[src/rtl/nq_pkg.sv]
// Shared NanoQuarter definitions: opcode/funct encodings, stage state encoding
// and default widths.
package nq_pkg;

  localparam int DATA_W_DEF = 16;
  localparam int ADDR_W_DEF = 16;

  // {op, funct} encodings as produced by the ALU stage.
  typedef logic [4:0] opf_t;
  localparam opf_t OPF_NAND = 5'b00_000;
  localparam opf_t OPF_ADD  = 5'b00_101;
  localparam opf_t OPF_SUB  = 5'b00_110;
  localparam opf_t OPF_XOR  = 5'b00_111;
  localparam opf_t OPF_LW   = 5'b01_100;
  localparam opf_t OPF_SW   = 5'b01_101;

  typedef enum logic {
    ST_IDLE = 1'b0,
    ST_MEM  = 1'b1
  } state_t;

  function automatic logic is_mem_op(input logic [1:0] op, input logic [2:0] funct);
    return ({op, funct} == OPF_LW) || ({op, funct} == OPF_SW);
  endfunction

endpackage

[src/rtl/nq_mem_fsm.sv]
// Request/acknowledge state machine for the memory stage. The optional watchdog
// counter is built only when MEM_TIMEOUT_EN is defined.
module nq_mem_fsm
  import nq_pkg::*;
#(
  parameter int TIMEOUT = 15
) (
  input  logic clk,
  input  logic rst,
  input  logic start,
  input  logic ack,
  output logic busy,
  output logic done,
  output logic expire,
  output logic err
);

  if (TIMEOUT < 1) begin : g_bad_timeout
    $error("nq_mem_fsm: TIMEOUT must be at least 1");
  end

  state_t state;

  // mem_req is this flop directly, so it is glitch-free and registered.
  assign busy = (state == ST_MEM);
  // An ack outside the MEM state never completes anything.
  assign done = busy && ack;

`ifdef MEM_TIMEOUT_EN
  localparam int CNT_W = $clog2(TIMEOUT + 1);
  logic [CNT_W-1:0] cnt;

  // cnt holds (request cycles so far - 1); an ack on the last cycle still wins.
  assign expire = busy && !ack && (cnt == CNT_W'(TIMEOUT - 1));

  always_ff @(posedge clk) begin
    if (rst) begin
      cnt <= '0;
    end else if (start) begin
      cnt <= '0;
    end else if (busy) begin
      cnt <= cnt + 1'b1;
    end
  end
`else
  assign expire = 1'b0;
`endif

  // NOTE: sequential state uses non-blocking assignments so every flop samples
  // pre-edge values regardless of statement order.
  always_ff @(posedge clk) begin
    if (rst) begin
      state <= ST_IDLE;
      err   <= 1'b0;
    end else begin
      err <= expire;
      case (state)
        ST_IDLE: if (start)           state <= ST_MEM;
        ST_MEM:  if (done || expire)  state <= ST_IDLE;
        default:                      state <= ST_IDLE;
      endcase
    end
  end

endmodule

[src/rtl/mem_stage.sv]
// NanoQuarter memory stage: pipeline registers, LW/SW request outputs and the
// writeback mux. Define MEM_TIMEOUT_EN to enable the request watchdog.
module mem_stage
  import nq_pkg::*;
#(
  parameter int DATA_W  = DATA_W_DEF,
  parameter int ADDR_W  = ADDR_W_DEF,
  parameter int RD_W    = 3,
  parameter int TIMEOUT = 15
) (
  input  logic              clk,
  input  logic              rst,
  input  logic              ex_valid,
  output logic              ex_ready,
  input  logic [1:0]        ex_op,
  input  logic [2:0]        ex_funct,
  input  logic [DATA_W-1:0] ex_aluout,
  input  logic [ADDR_W-1:0] ex_addr,
  input  logic [RD_W-1:0]   ex_rd,
  input  logic              ex_wen,
  output logic              mem_req,
  output logic              mem_we,
  output logic [ADDR_W-1:0] mem_addr,
  output logic [DATA_W-1:0] mem_wdata,
  input  logic [DATA_W-1:0] mem_rdata,
  input  logic              mem_ack,
  output logic              wb_valid,
  output logic              wb_wen,
  output logic [RD_W-1:0]   wb_rd,
  output logic [DATA_W-1:0] wb_data,
  output logic              mem_err
);

  logic busy, done, expire, accept, mem_op;
  logic [RD_W-1:0] pend_rd;
  logic            pend_wen;

  assign ex_ready = !busy;
  assign mem_req  = busy;
  assign accept   = ex_valid && ex_ready;
  assign mem_op   = is_mem_op(ex_op, ex_funct);

  nq_mem_fsm #(.TIMEOUT(TIMEOUT)) u_fsm (
    .clk    (clk),
    .rst    (rst),
    .start  (accept && mem_op),
    .ack    (mem_ack),
    .busy   (busy),
    .done   (done),
    .expire (expire),
    .err    (mem_err)
  );

  always_ff @(posedge clk) begin
    if (rst) begin
      mem_we    <= 1'b0;
      mem_addr  <= '0;
      mem_wdata <= '0;
      pend_rd   <= '0;
      pend_wen  <= 1'b0;
      wb_valid  <= 1'b0;
      wb_wen    <= 1'b0;
      wb_rd     <= '0;
      wb_data   <= '0;
    end else begin
      wb_valid <= 1'b0;
      wb_wen   <= 1'b0;
      if (accept && !mem_op) begin
        wb_valid <= 1'b1;
        wb_wen   <= ex_wen;
        wb_rd    <= ex_rd;
        wb_data  <= ex_aluout;
      end else if (accept) begin
        mem_we    <= ({ex_op, ex_funct} == OPF_SW);
        mem_addr  <= ex_addr;
        mem_wdata <= ex_aluout;
        pend_rd   <= ex_rd;
        pend_wen  <= ex_wen;
      end
      // Request registers are only reloaded on accept, so they stay stable
      // for the whole MEM residency.
      if (done) begin
        wb_valid <= 1'b1;
        wb_wen   <= pend_wen && !mem_we;
        wb_rd    <= pend_rd;
        wb_data  <= mem_we ? mem_wdata : mem_rdata;
      end else if (expire) begin
        wb_valid <= 1'b1;
        wb_wen   <= 1'b0;
        wb_rd    <= pend_rd;
        wb_data  <= '0;
      end
    end
  end

endmodule

[config.mk]
export PLATFORM = asap7
export DESIGN_NAME = mem_stage
export DESIGN_NICKNAME = d
export VERILOG_FILES = /design/src/rtl/nq_pkg.sv /design/src/rtl/nq_mem_fsm.sv /design/src/rtl/mem_stage.sv
export SDC_FILE = /design/constraint.sdc
export NUM_CORES = 1
export LEC_CHECK = 0
export ABC_AREA = 1
export BUFFER_PORTS_ARGS = -buffer_cell BUFx2_ASAP7_75t_R
export CORE_MARGIN = 1.5
export CORE_UTILIZATION = 29
export CORNER = WC
export CTS_BUF_LIST = BUFx16f_ASAP7_75t_R
export CTS_CLUSTER_SIZE = 10
export DETAILED_ROUTE_END_ITERATION = 8
export SYNTH_ARGS = -nofsm -noshare
export SYNTH_HDL_FRONTEND = slang
export SYNTH_HIERARCHICAL = 1
export SYNTH_MINIMUM_KEEP_SIZE = 0
export SYNTH_SLANG_ARGS = --single-unit
[constraint.sdc]
# times in ps, capacitances in fF
create_clock -name clk -period 930 [get_ports clk]
set_clock_uncertainty 20 [all_clocks]
set_input_delay 139.5 -clock clk [delete_from_list [all_inputs] [get_ports clk]]
set_output_delay 139.5 -clock clk [all_outputs]
set_load 10 [all_outputs]
==> results.tsv, run 1 <==
stage	metric	value	unit
yosys	synthTopCellsByArea	DFFHQNx1 (33%), AOI21x1 (13%), OAI21x1 (13%)	
run_status	status	completed	
floorplanning	ios	118	
routing	ant_nets	0	
routing	m4WireLength	143	µm
yosys	synth_commonest_cells	INVx1 (63), AOI21x1 (60), DFFHQNx1 (59)	
worst_setup_path	critical_path_required	945	ps
yosys	synthArstFlopShare	0	%
finish	final_util	35.9	%
timing	setup_ws	320	ps
clock_tree	clk_latency	64	ps
global_route	grt_max_degree	41	
yosys	synth_flop_cell	DFFHQNx1	
routing	routed_wl	1.33	mm
clock_tree	clock_sinks	59	
placed_design	place.port_buffers	116	
global_route	first_global_vias	3892	
yosys	yosys_warnings	33	
clock_tree	post_cts_resized	0	
finish	fin_nets	582	
timing	maxSlewViolCount	0	
floorplanning	die_w	16.5	µm
yosys	yosysMostFrequentCell	INVx1	
clock_tree	clockRootBuffer	BUFx16f	
yosys	syn_area	52.6	µm²
finish	fin_cells	623	
yosys	yosysTopAreaCellShare	32.7	%
worst_setup_path	start_kind	flop	
worst_setup_path	cp.arrival	625	ps
routing	wl_per_cell	2.13	µm
yosys	syn_inst	422	
power_and_ir_drop	leakage	785	nW
routing	m2Wirelength	503	µm
worst_setup_path	crit_fanout	40	
timing	max_clock_freq	1640	MHz
worst_setup_path	max_stage_delay	147	ps
timing	setup_violations	0	
clock_tree	cts_tree	done	
floorplanning	die_area	271	µm²
global_route	globalRouteTotalUtil	6.12	%
floorplanning	die_y	16.5	µm
floorplanning	initial_core_util	29.6	%
placed_design	gp_congestion	0.508	
worst_setup_path	r2r_cells	6	
clock_tree	cts_made_buffers	9	
flow_run	maxCapViolCount	0	
hold_path	holdPathStages	2	
timing	slew-limit-headroom	18.3	%
yosys	synth_seq_cells	59	
clock_tree	clk_pin_slew	14	ps
clock_tree	ctsLongestPathBuffers	2	
floorplanning	rows	49	
timing	hold_viol_final	0	
routing	wl_m3	612	µm
clock_tree	cts_setup_buffers	0	
yosys	synth_area_per_cell	0.125	µm²
timing	period_share	65.6	%
yosys	yosysTopAreaCell	DFFHQNx1	
finish	diodes	0	
worst_setup_path	cp_slowest_cell	AND3x2	
yosys	ys_seq_area_share	32.7	%
global_route	grt_pass1_wl	2.06	mm
worst_setup_path	crit_type	reg -> reg	
placed_design	dp_hpwl	981	µm
routing	drc	0	
routing	post_drt_via_cell_ratio	6.39	
placed_design	placedCellCount	608	
placed_design	place_ws	275	ps
timing	rsz0062_at_grt	false	
power_and_ir_drop	irDropWorstVdd	0.938	mV
routing	first_pass_iters	2	
timing	worst_slew_pin_slew	262	ps
timing	tns	0	ps
finish	drive_above_1_share	30.7	%
yosys	ys_types	19	
worst_setup_path	worstPathCellList	INVx4, NOR2x2, AND3x2, BUFx5, NAND2x1, AOI21x1	
clock_tree	cts.htree.levels	3	
worst_setup_path	crit_path_end_kind	flop	
routing	via_count	3979	
floorplanning	core	178	µm²
global_route	grt-ovfl-total	0	
clock_tree	cts_hold_buf	0	
power_and_ir_drop	powerDensity	2670	mW/mm²
power_and_ir_drop	p_total	0.000171	W
finish	syn2layout_area_growth	21.4	%
routing	drt_iter0_markers	49	
timing	fin_crit	610	ps
hold_path	hp-class	reg -> reg	
-- worst max-delay path, delay by kind of cell (launching register included) --
kind	cells	cell delay, ps
AND/OR/NAND/NOR	3	285
flip-flops	1	102
AO/OA/AOI/OAI	1	21
buffers and inverters	2	139
-- layout make-up --
type	instances	area [µm²]
fillers	864	114
multi-input cells	256	28.2
flip-flops and latches	59	17.2
repair buffers	124	9.11
inverters	69	3.19
clock buffers	9	2.89
well taps	98	2.86
clock inverters	6	0.350
tie cells	2	0.0875
-- power breakdown --
part	switching, W	internal (W)
registers	0.000000548	0.0000618
logic	0.0000194	0.00000793
clock network	0.0000272	0.0000529
total	0.0000471	0.000123
-- registers in the layout (all words and copies together), names as in the netlist --
signal	count
mem_addr	16
mem_wdata	16
wb_data	16
pend_rd	3
wb_rd	3
mem_we	1
pend_wen	1
u_fsm/busy	1
wb_valid	1
wb_wen	1
-- stage by stage --
step                      instance area [µm²]  hold slack (ps)
after floorplan                          52.7             74.6
after global placement                   60.7             76.5
after detailed placement                 60.7             77.8
after CTS                                63.9             78.4
after global routing                     63.9             83.0
final                                    63.9             78.2
-- cells in the final DEF (no fill, tap or decap) --
cell / netlist / layout
BUFx4: 0 / 1
NAND2x1: 45 / 45
AO21x1: 37 / 37
NOR2x2: 2 / 2
BUFx16f: 0 / 9
INVx1: 63 / 63
BUFx5: 0 / 1
BUFx2: 17 / 122
NAND3x1: 21 / 21
AND3x2: 1 / 1
AOI21x1: 60 / 60
NAND2x2: 12 / 12
OR3x1: 1 / 1
INVx2: 3 / 9
DFFHQNx2: 0 / 1
TIELOx1: 1 / 2
INVx4: 3 / 3
DFFHQNx1: 59 / 58
NOR2x1: 19 / 19
OAI21x1: 58 / 58
-- kinds of logic (layout without fill, tap and decap cells) --
kind of cell	after synthesis	count (layout)	share of synthesized area, %
other	1	2	0.0831
and+or+nand+nor	101	101	21.3
DFF	59	59	32.7
buffers and inverters	106	208	13.6
AOI/OAI and AO/OA	155	155	32.3
-- routing by layer --
layer | part of all wire [%] | track usage [%]
M2 | 38 | 12.7
M7 | 0 | 0
M3 | 46 | 11.9
M4 | 11 | 3.09
M6 | 0 | 0
M5 | 4.9 | 2.12
-- final timing paths --
check	from	endpoint	slack [ps]
max	u_fsm/busy	mem_addr[5]	320
min	mem_wdata[0]	mem_wdata[0]	78
max reg2reg	u_fsm/busy	mem_addr[5]	320
min reg2reg	mem_wdata[0]	mem_wdata[0]	78
Note: power is estimated with default switching activity, not from simulation.
==> inputs of run 2 (changes only) <==
--- a/config.mk
+++ b/config.mk
@@ -5,7 +5,7 @@
 export SDC_FILE = /design/constraint.sdc
 export NUM_CORES = 1
 export LEC_CHECK = 0
-export ABC_AREA = 1
+export ABC_AREA = 0
 export BUFFER_PORTS_ARGS = -buffer_cell BUFx2_ASAP7_75t_R
 export CORE_MARGIN = 1.5
 export CORE_UTILIZATION = 29
==> constraint.sdc (replaced) <==
# times in ps, capacitances in fF
create_clock -name clk -period 640 [get_ports clk]
set_clock_uncertainty 20 [all_clocks]
set_input_delay 96 -clock clk [delete_from_list [all_inputs] [get_ports clk]]
set_output_delay 96 -clock clk [all_outputs]
set_load 10 [all_outputs]
==> results.tsv, run 2 <==
stage	metric	value	unit
clock_tree	clockRootBuffer	BUFx16f	
floorplanning	die_y	15.7	µm
global_route	grt-ovfl-total	0	
yosys	yosysMostFrequentCell	INVx1	
run_status	status	completed	
global_route	globalRouteTotalUtil	5.61	%
worst_setup_path	worstPathCellList	INVx2, AND2x2, NOR2x1, BUFx3, AND5x1, OA21x2	
routing	wl_per_cell	2.08	µm
power_and_ir_drop	irDropWorstVdd	1.24	mV
clock_tree	clk_pin_slew	14	ps
flow_run	maxCapViolCount	0	
yosys	ys_types	24	
timing	maxSlewViolCount	0	
clock_tree	ctsLongestPathBuffers	2	
hold_path	holdPathStages	3	
yosys	synth_simple_gate_area_share	16.8	%
routing	ant_nets	0	
floorplanning	core	157	µm²
power_and_ir_drop	leakage	701	nW
yosys	synthTopCellsByArea	DFFHQNx1 (37%), OA211x2 (9.2%), AOI221x1 (7.0%)	
routing	post_drt_via_cell_ratio	6.00	
yosys	synth_commonest_cells	INVx1 (60), DFFHQNx1 (59), OA211x2 (37), OR2x2 (37), BUFx2 (27)	
worst_setup_path	critical-path-top-delay-family	simple AND/OR/NAND/NOR gates	
yosys	synth_area_per_cell	0.127	µm²
hold_path	hp-class	in -> reg	
global_route	first_global_vias	3192	
clock_tree	clock_sinks	59	
worst_setup_path	critical_path_required	663	ps
clock_tree	cts_made_buffers	9	
floorplanning	die_w	15.7	µm
finish	final_common_cell	BUFx2	
worst_setup_path	crit_fanout	19	
routing	first_pass_iters	2	
worst_setup_path	start_kind	flop	
yosys	synth-xor-area-share	0	%
placed_design	dp_hpwl	819	µm
timing	tns	0	ps
worst_setup_path	max_stage_delay	90	ps
yosys	synth_comb_area_leader	compound AO/OA/AOI/OAI gates	
power_and_ir_drop	powerDensity	4480	mW/mm²
finish	filler_cell_count	771	
yosys	yosysTopAreaCellShare	36.8	%
yosys	synth_compound_gate_area_share	25.9	%
timing	rsz0062_at_grt	false	
clock_tree	cts_hold_buf	0	
global_route	grt_max_degree	43	
yosys	synth-adder-area-share	0	%
worst_setup_path	cp_slowest_cell	DFFHQNx1	
timing	hold_viol_final	0	
worst_setup_path	cp.arrival	511	ps
yosys	yosysTopAreaCell	DFFHQNx1	
clock_tree	cts_setup_buffers	0	
timing	worst_slew_pin_slew	236	ps
finish	diodes	0	
finish	regArea	17.2	µm²
finish	stdcell_area	54.6	µm²
yosys	yosys_warnings	33	
timing	setup_violations	0	
worst_setup_path	path_buf_inv	2	
yosys	syn_inst	369	
worst_setup_path	crit_type	reg -> reg	
placed_design	gp_congestion	0.563	
worst_setup_path	crit_path_end_kind	flop	
yosys	synth_seq_cells	59	
worst_setup_path	worst-path-stages	6	
clock_tree	post_cts_resized	0	
timing	fin_crit	488	ps
floorplanning	die_area	246	µm²
clock_tree	cts_tree	done	
yosys	synthArstFlopShare	0	%
yosys	ys_seq_area_share	36.8	%
clock_tree	cts.htree.levels	3	
routing	routed_wl	1.11	mm
power_and_ir_drop	p_total	0.000245	W
routing	drt_iter0_markers	47	
floorplanning	ios	118	
routing	drc	0	
finish	fin_nets	498	
finish	top_regs	mem_addr (16), mem_wdata (16), wb_data (16)	
clock_tree	clk_latency	64	ps
yosys	syn_area	46.7	µm²
yosys	synth_flop_cell	DFFHQNx1	
timing	hold_slack	53.0	ps
placed_design	place.port_buffers	116	
floorplanning	rows	46	
placed_design	placed_cell_area	51.4	µm²
finish	drive_above_1_share	52.6	%
finish	syn2layout_area_growth	16.9	%
timing	max_clock_freq	2050	MHz
finish	multiInputGateArea	19.9	µm²
routing	via_count	3197	
timing	period_share	76.2	%
floorplanning	initial_core_util	29.8	%
global_route	grt_pass1_wl	1.70	mm
finish	final_cell_mix	BUFx2 (118), INVx1 (60), DFFHQNx1 (59)	
timing	slew-limit-headroom	26.3	%
worst_setup_path	r2r_cells	6	
[run 2: cell count changes after synthesis, moves of 19 or more]
cell	previous run	this run
AOI21x1	60	4
OAI21x1	58	16
OA211x2	0	37
OR2x2	0	37
AO21x1	37	16
NAND2x1	45	24
NAND3x1	21	0
BUFx4f	0	20
AND2x2	0	19
[run 2: metrics by stage]
stage | setup WS, ps | utilization, % | instances
after global routing | 132 | 34.8 | 533
after CTS | 151 | 34.8 | 533
after floorplan | 170 | - | 370
after global placement | 152 | 32.8 | 518
final | 152 | 34.8 | 533
after detailed placement | 147 | 32.8 | 518
[run 2: cell type report]
| type | instances | area share [%] |
|---|---|---|
| clock buffers | 9 | 5.28 |
| clock inverters | 6 | 0.614 |
| inverters | 63 | 5.15 |
| multi-input cells | 183 | 36.5 |
| flip-flops and latches | 59 | 31.5 |
| well taps | 92 | 4.91 |
| tie cells | 2 | 0.160 |
| repair buffers | 119 | 15.9 |
[run 2: final timing paths]
kind                    start     endpoint  slack, ps
hold / removal        mem_ack   u_fsm/busy         53
hold reg to reg   wb_data[14]  wb_data[14]         66
setup / recovery   u_fsm/busy       wb_wen        152
setup reg to reg   u_fsm/busy       wb_wen        152
[run 2: cell families (layout without fill, tap and decap cells)]
family | count (synthesis) | after routing
compound gates | 94 | 94
flops | 59 | 59
simple gates | 89 | 89
buf+inv | 126 | 197
other cells | 1 | 2
[run 2: layer usage]
| metal | wire length, µm | vias up | GRT usage, % | share of wire (%) |
|---|---|---|---|---|
| M1 | - | 1296 | - | - |
| M2 | 422 | 1635 | 10.8 | 38 |
| M3 | 497 | 182 | 10.6 | 45 |
| M4 | 95 | 84 | 2.70 | 8.6 |
| M5 | 93 | 0 | 3.54 | 8.4 |
| M6 | 0 | 0 | 0 | 0 |
| M7 | 0 | - | 0 | 0 |
[run 2: report_power, final]
group          internal [W]  switching [W]
logic             0.0000131      0.0000231
registers         0.0000908     0.00000151
clock network     0.0000768      0.0000385
total              0.000181      0.0000631
[run 2: worst register-to-register path: cells and delay by family (launching register included)]
family          cells  stage delay [ps]
buf+inv             2              112
flops               1               90
compound gates      1               34
simple gates        3              211
==> inputs of run 3 (changes only) <==
==> constraint.sdc (replaced) <==
# times in ps, capacitances in fF
create_clock -name clk -period 410 [get_ports clk]
set_clock_uncertainty 20 [all_clocks]
set_input_delay 61.5 -clock clk [delete_from_list [all_inputs] [get_ports clk]]
set_output_delay 61.5 -clock clk [all_outputs]
set_load 10 [all_outputs]
==> results.tsv, run 3 (synthesis gave the netlist of run 2 again) <==
stage	metric	value	unit
placed_design	place_ws	13.2	ps
worst_setup_path	path_buf_inv	2	
routing	drt_iter0_markers	46	
routing	routed_wl	1.13	mm
global_route	grt_max_degree	39	
worst_setup_path	max_stage_delay	95	ps
routing	via_count	3290	
timing	setup_violations	0	
finish	filler_cell_count	770	
power_and_ir_drop	leakage	741	nW
finish	drive_above_1_share	54.2	%
worst_setup_path	crit_path_end	mem_wdata[6]	
clock_tree	clock_sinks	59	
worst_setup_path	crit_path_end_kind	flop	
routing	post_drt_via_cell_ratio	6.05	
clock_tree	cts_made_buffers	9	
clock_tree	post_cts_resized	0	
timing	worst_slew_pin_slew	189	ps
finish	top_regs	mem_addr (16), mem_wdata (16), wb_data (16)	
worst_setup_path	crit_fanout	24	
global_route	first_global_vias	3337	
finish	fin_nets	508	
placed_design	dp_hpwl	840	µm
timing	setup_ws	17.0	ps
worst_setup_path	r2r_cells	5	
timing	rsz0062_at_grt	false	
worst_setup_path	start_kind	flop	
clock_tree	clk_latency	65	ps
timing	maxSlewViolCount	0	
timing	hold_viol_final	0	
finish	final_util	35.7	%
clock_tree	ctsLongestPathBuffers	2	
finish	regArea	17.2	µm²
floorplanning	die_area	246	µm²
finish	syn2layout_area_growth	20.0	%
finish	diodes	0	
clock_tree	cts_setup_buffers	0	
worst_setup_path	worstPathCellList	INVx3, OR5x1, BUFx6f, OR2x2, OA211x2	
routing	wl_per_cell	2.08	µm
clock_tree	cts_tree	done	
timing	period_share	95.9	%
placed_design	gp_congestion	0.525	
global_route	grt_pass1_wl	1.72	mm
worst_setup_path	cp.arrival	427	ps
timing	max_clock_freq	2540	MHz
worst_setup_path	critical-path-top-delay-family	simple AND/OR/NAND/NOR gates	
timing	tns	0	ps
routing	drc	0	
finish	final_cell_mix	BUFx2 (123), INVx1 (59), DFFHQNx1 (59)	
worst_setup_path	cp_slowest_cell	OR5x1	
placed_design	place.port_buffers	116	
timing	fin_crit	393	ps
floorplanning	core	157	µm²
floorplanning	ios	118	
worst_setup_path	worst-path-stages	5	
flow_run	maxCapViolCount	0	
worst_setup_path	critical_path_required	444	ps
routing	ant_nets	0	
clock_tree	cts_hold_buf	0	
worst_setup_path	crit_type	reg -> reg	
clock_tree	clk_pin_slew	14	ps
global_route	globalRouteTotalUtil	5.67	%
worst_setup_path	reg2reg_slack	17	ps
power_and_ir_drop	powerDensity	7130	mW/mm²
timing	slew-limit-headroom	40.9	%
run_status	status	completed	
floorplanning	die_y	15.7	µm
global_route	grt-ovfl-total	0	
routing	first_pass_iters	4	
finish	multiInputGateArea	20.0	µm²
worst_setup_path	crit_start	u_fsm/busy	
finish	final_common_cell	BUFx2	
clock_tree	cts.htree.levels	3	
power_and_ir_drop	irDropWorstVdd	2.06	mV
floorplanning	initial_core_util	29.8	%
floorplanning	die_w	15.7	µm
worst_setup_path	rr_endpoint	mem_wdata[6]	
worst_setup_path	r2r-start	u_fsm/busy	
floorplanning	rows	46	
clock_tree	clockRootBuffer	BUFx16f	
hold_path	hp-class	in -> reg	
[run 3: how the worst min path moves through the flow]
stage | start | end | slack (ps) | cells past startpoint
floorplan | rst | u_fsm/busy | 33 | 1
global placement | wb_data[14] | wb_data[14] | 66 | 1
detailed placement | wb_data[14] | wb_data[14] | 67 | 1
CTS | mem_ack | u_fsm/busy | 19 | 3
global route | mem_ack | u_fsm/busy | 21 | 3
finish | mem_ack | u_fsm/busy | 21 | 3
[run 3: cell type report]
| type | count | share of cell area (%) |
|---|---|---|
| Clock buffer | 10 | 5.72 |
| Inverter | 63 | 5.07 |
| Multi-Input combinational cell | 183 | 35.6 |
| Sequential cell | 59 | 30.7 |
| Clock inverter | 6 | 0.650 |
| Tap cell | 92 | 4.78 |
| Tie cell | 2 | 0.156 |
| Timing Repair Buffer | 129 | 17.3 |
[run 3: power by group]
| group | internal, W | switching, W | total, W |
|---|---|---|---|
| Clock | 0.000133 | 0.0000642 | 0.000198 |
| Sequential | 0.000142 | 0.00000232 | 0.000144 |
| Combinational | 0.0000211 | 0.0000364 | 0.0000580 |
| Total | 0.000296 | 0.000103 | 0.000400 |
[run 3: per-layer routing]
metal  share of wire, %  vias up  wire, µm  global-route usage (%)
M1                    -     1317         -                       -
M2                   39     1694       444                    11.9
M3                   43      204       489                    10.3
M4                   11       75       122                    2.86
M5                  6.8        0        77                    2.83
M6                    0        0         0                       0
M7                    0        -         0                       0
[run 3: per-stage QoR]
| step | hold WS (ps) | instances | total power (W) | area, µm² |
|---|---|---|---|---|
| floorplan | 32.8 | 370 | 0.000194 | 47.9 |
| global placement | 66.3 | 528 | 0.000205 | 52.5 |
| detailed placement | 67.1 | 528 | 0.000206 | 52.5 |
| CTS | 18.5 | 544 | 0.000403 | 56.1 |
| global route | 21.2 | 544 | 0.000411 | 56.1 |
| finish | 20.6 | 544 | 0.000400 | 56.1 |
[run 3: worst register-to-register path: stages (launching register included)]
cell      delay [ps]
DFFHQNx1          86
INVx3             24
OR5x1             95
BUFx6f            59
OR2x2             47
OA211x2           52
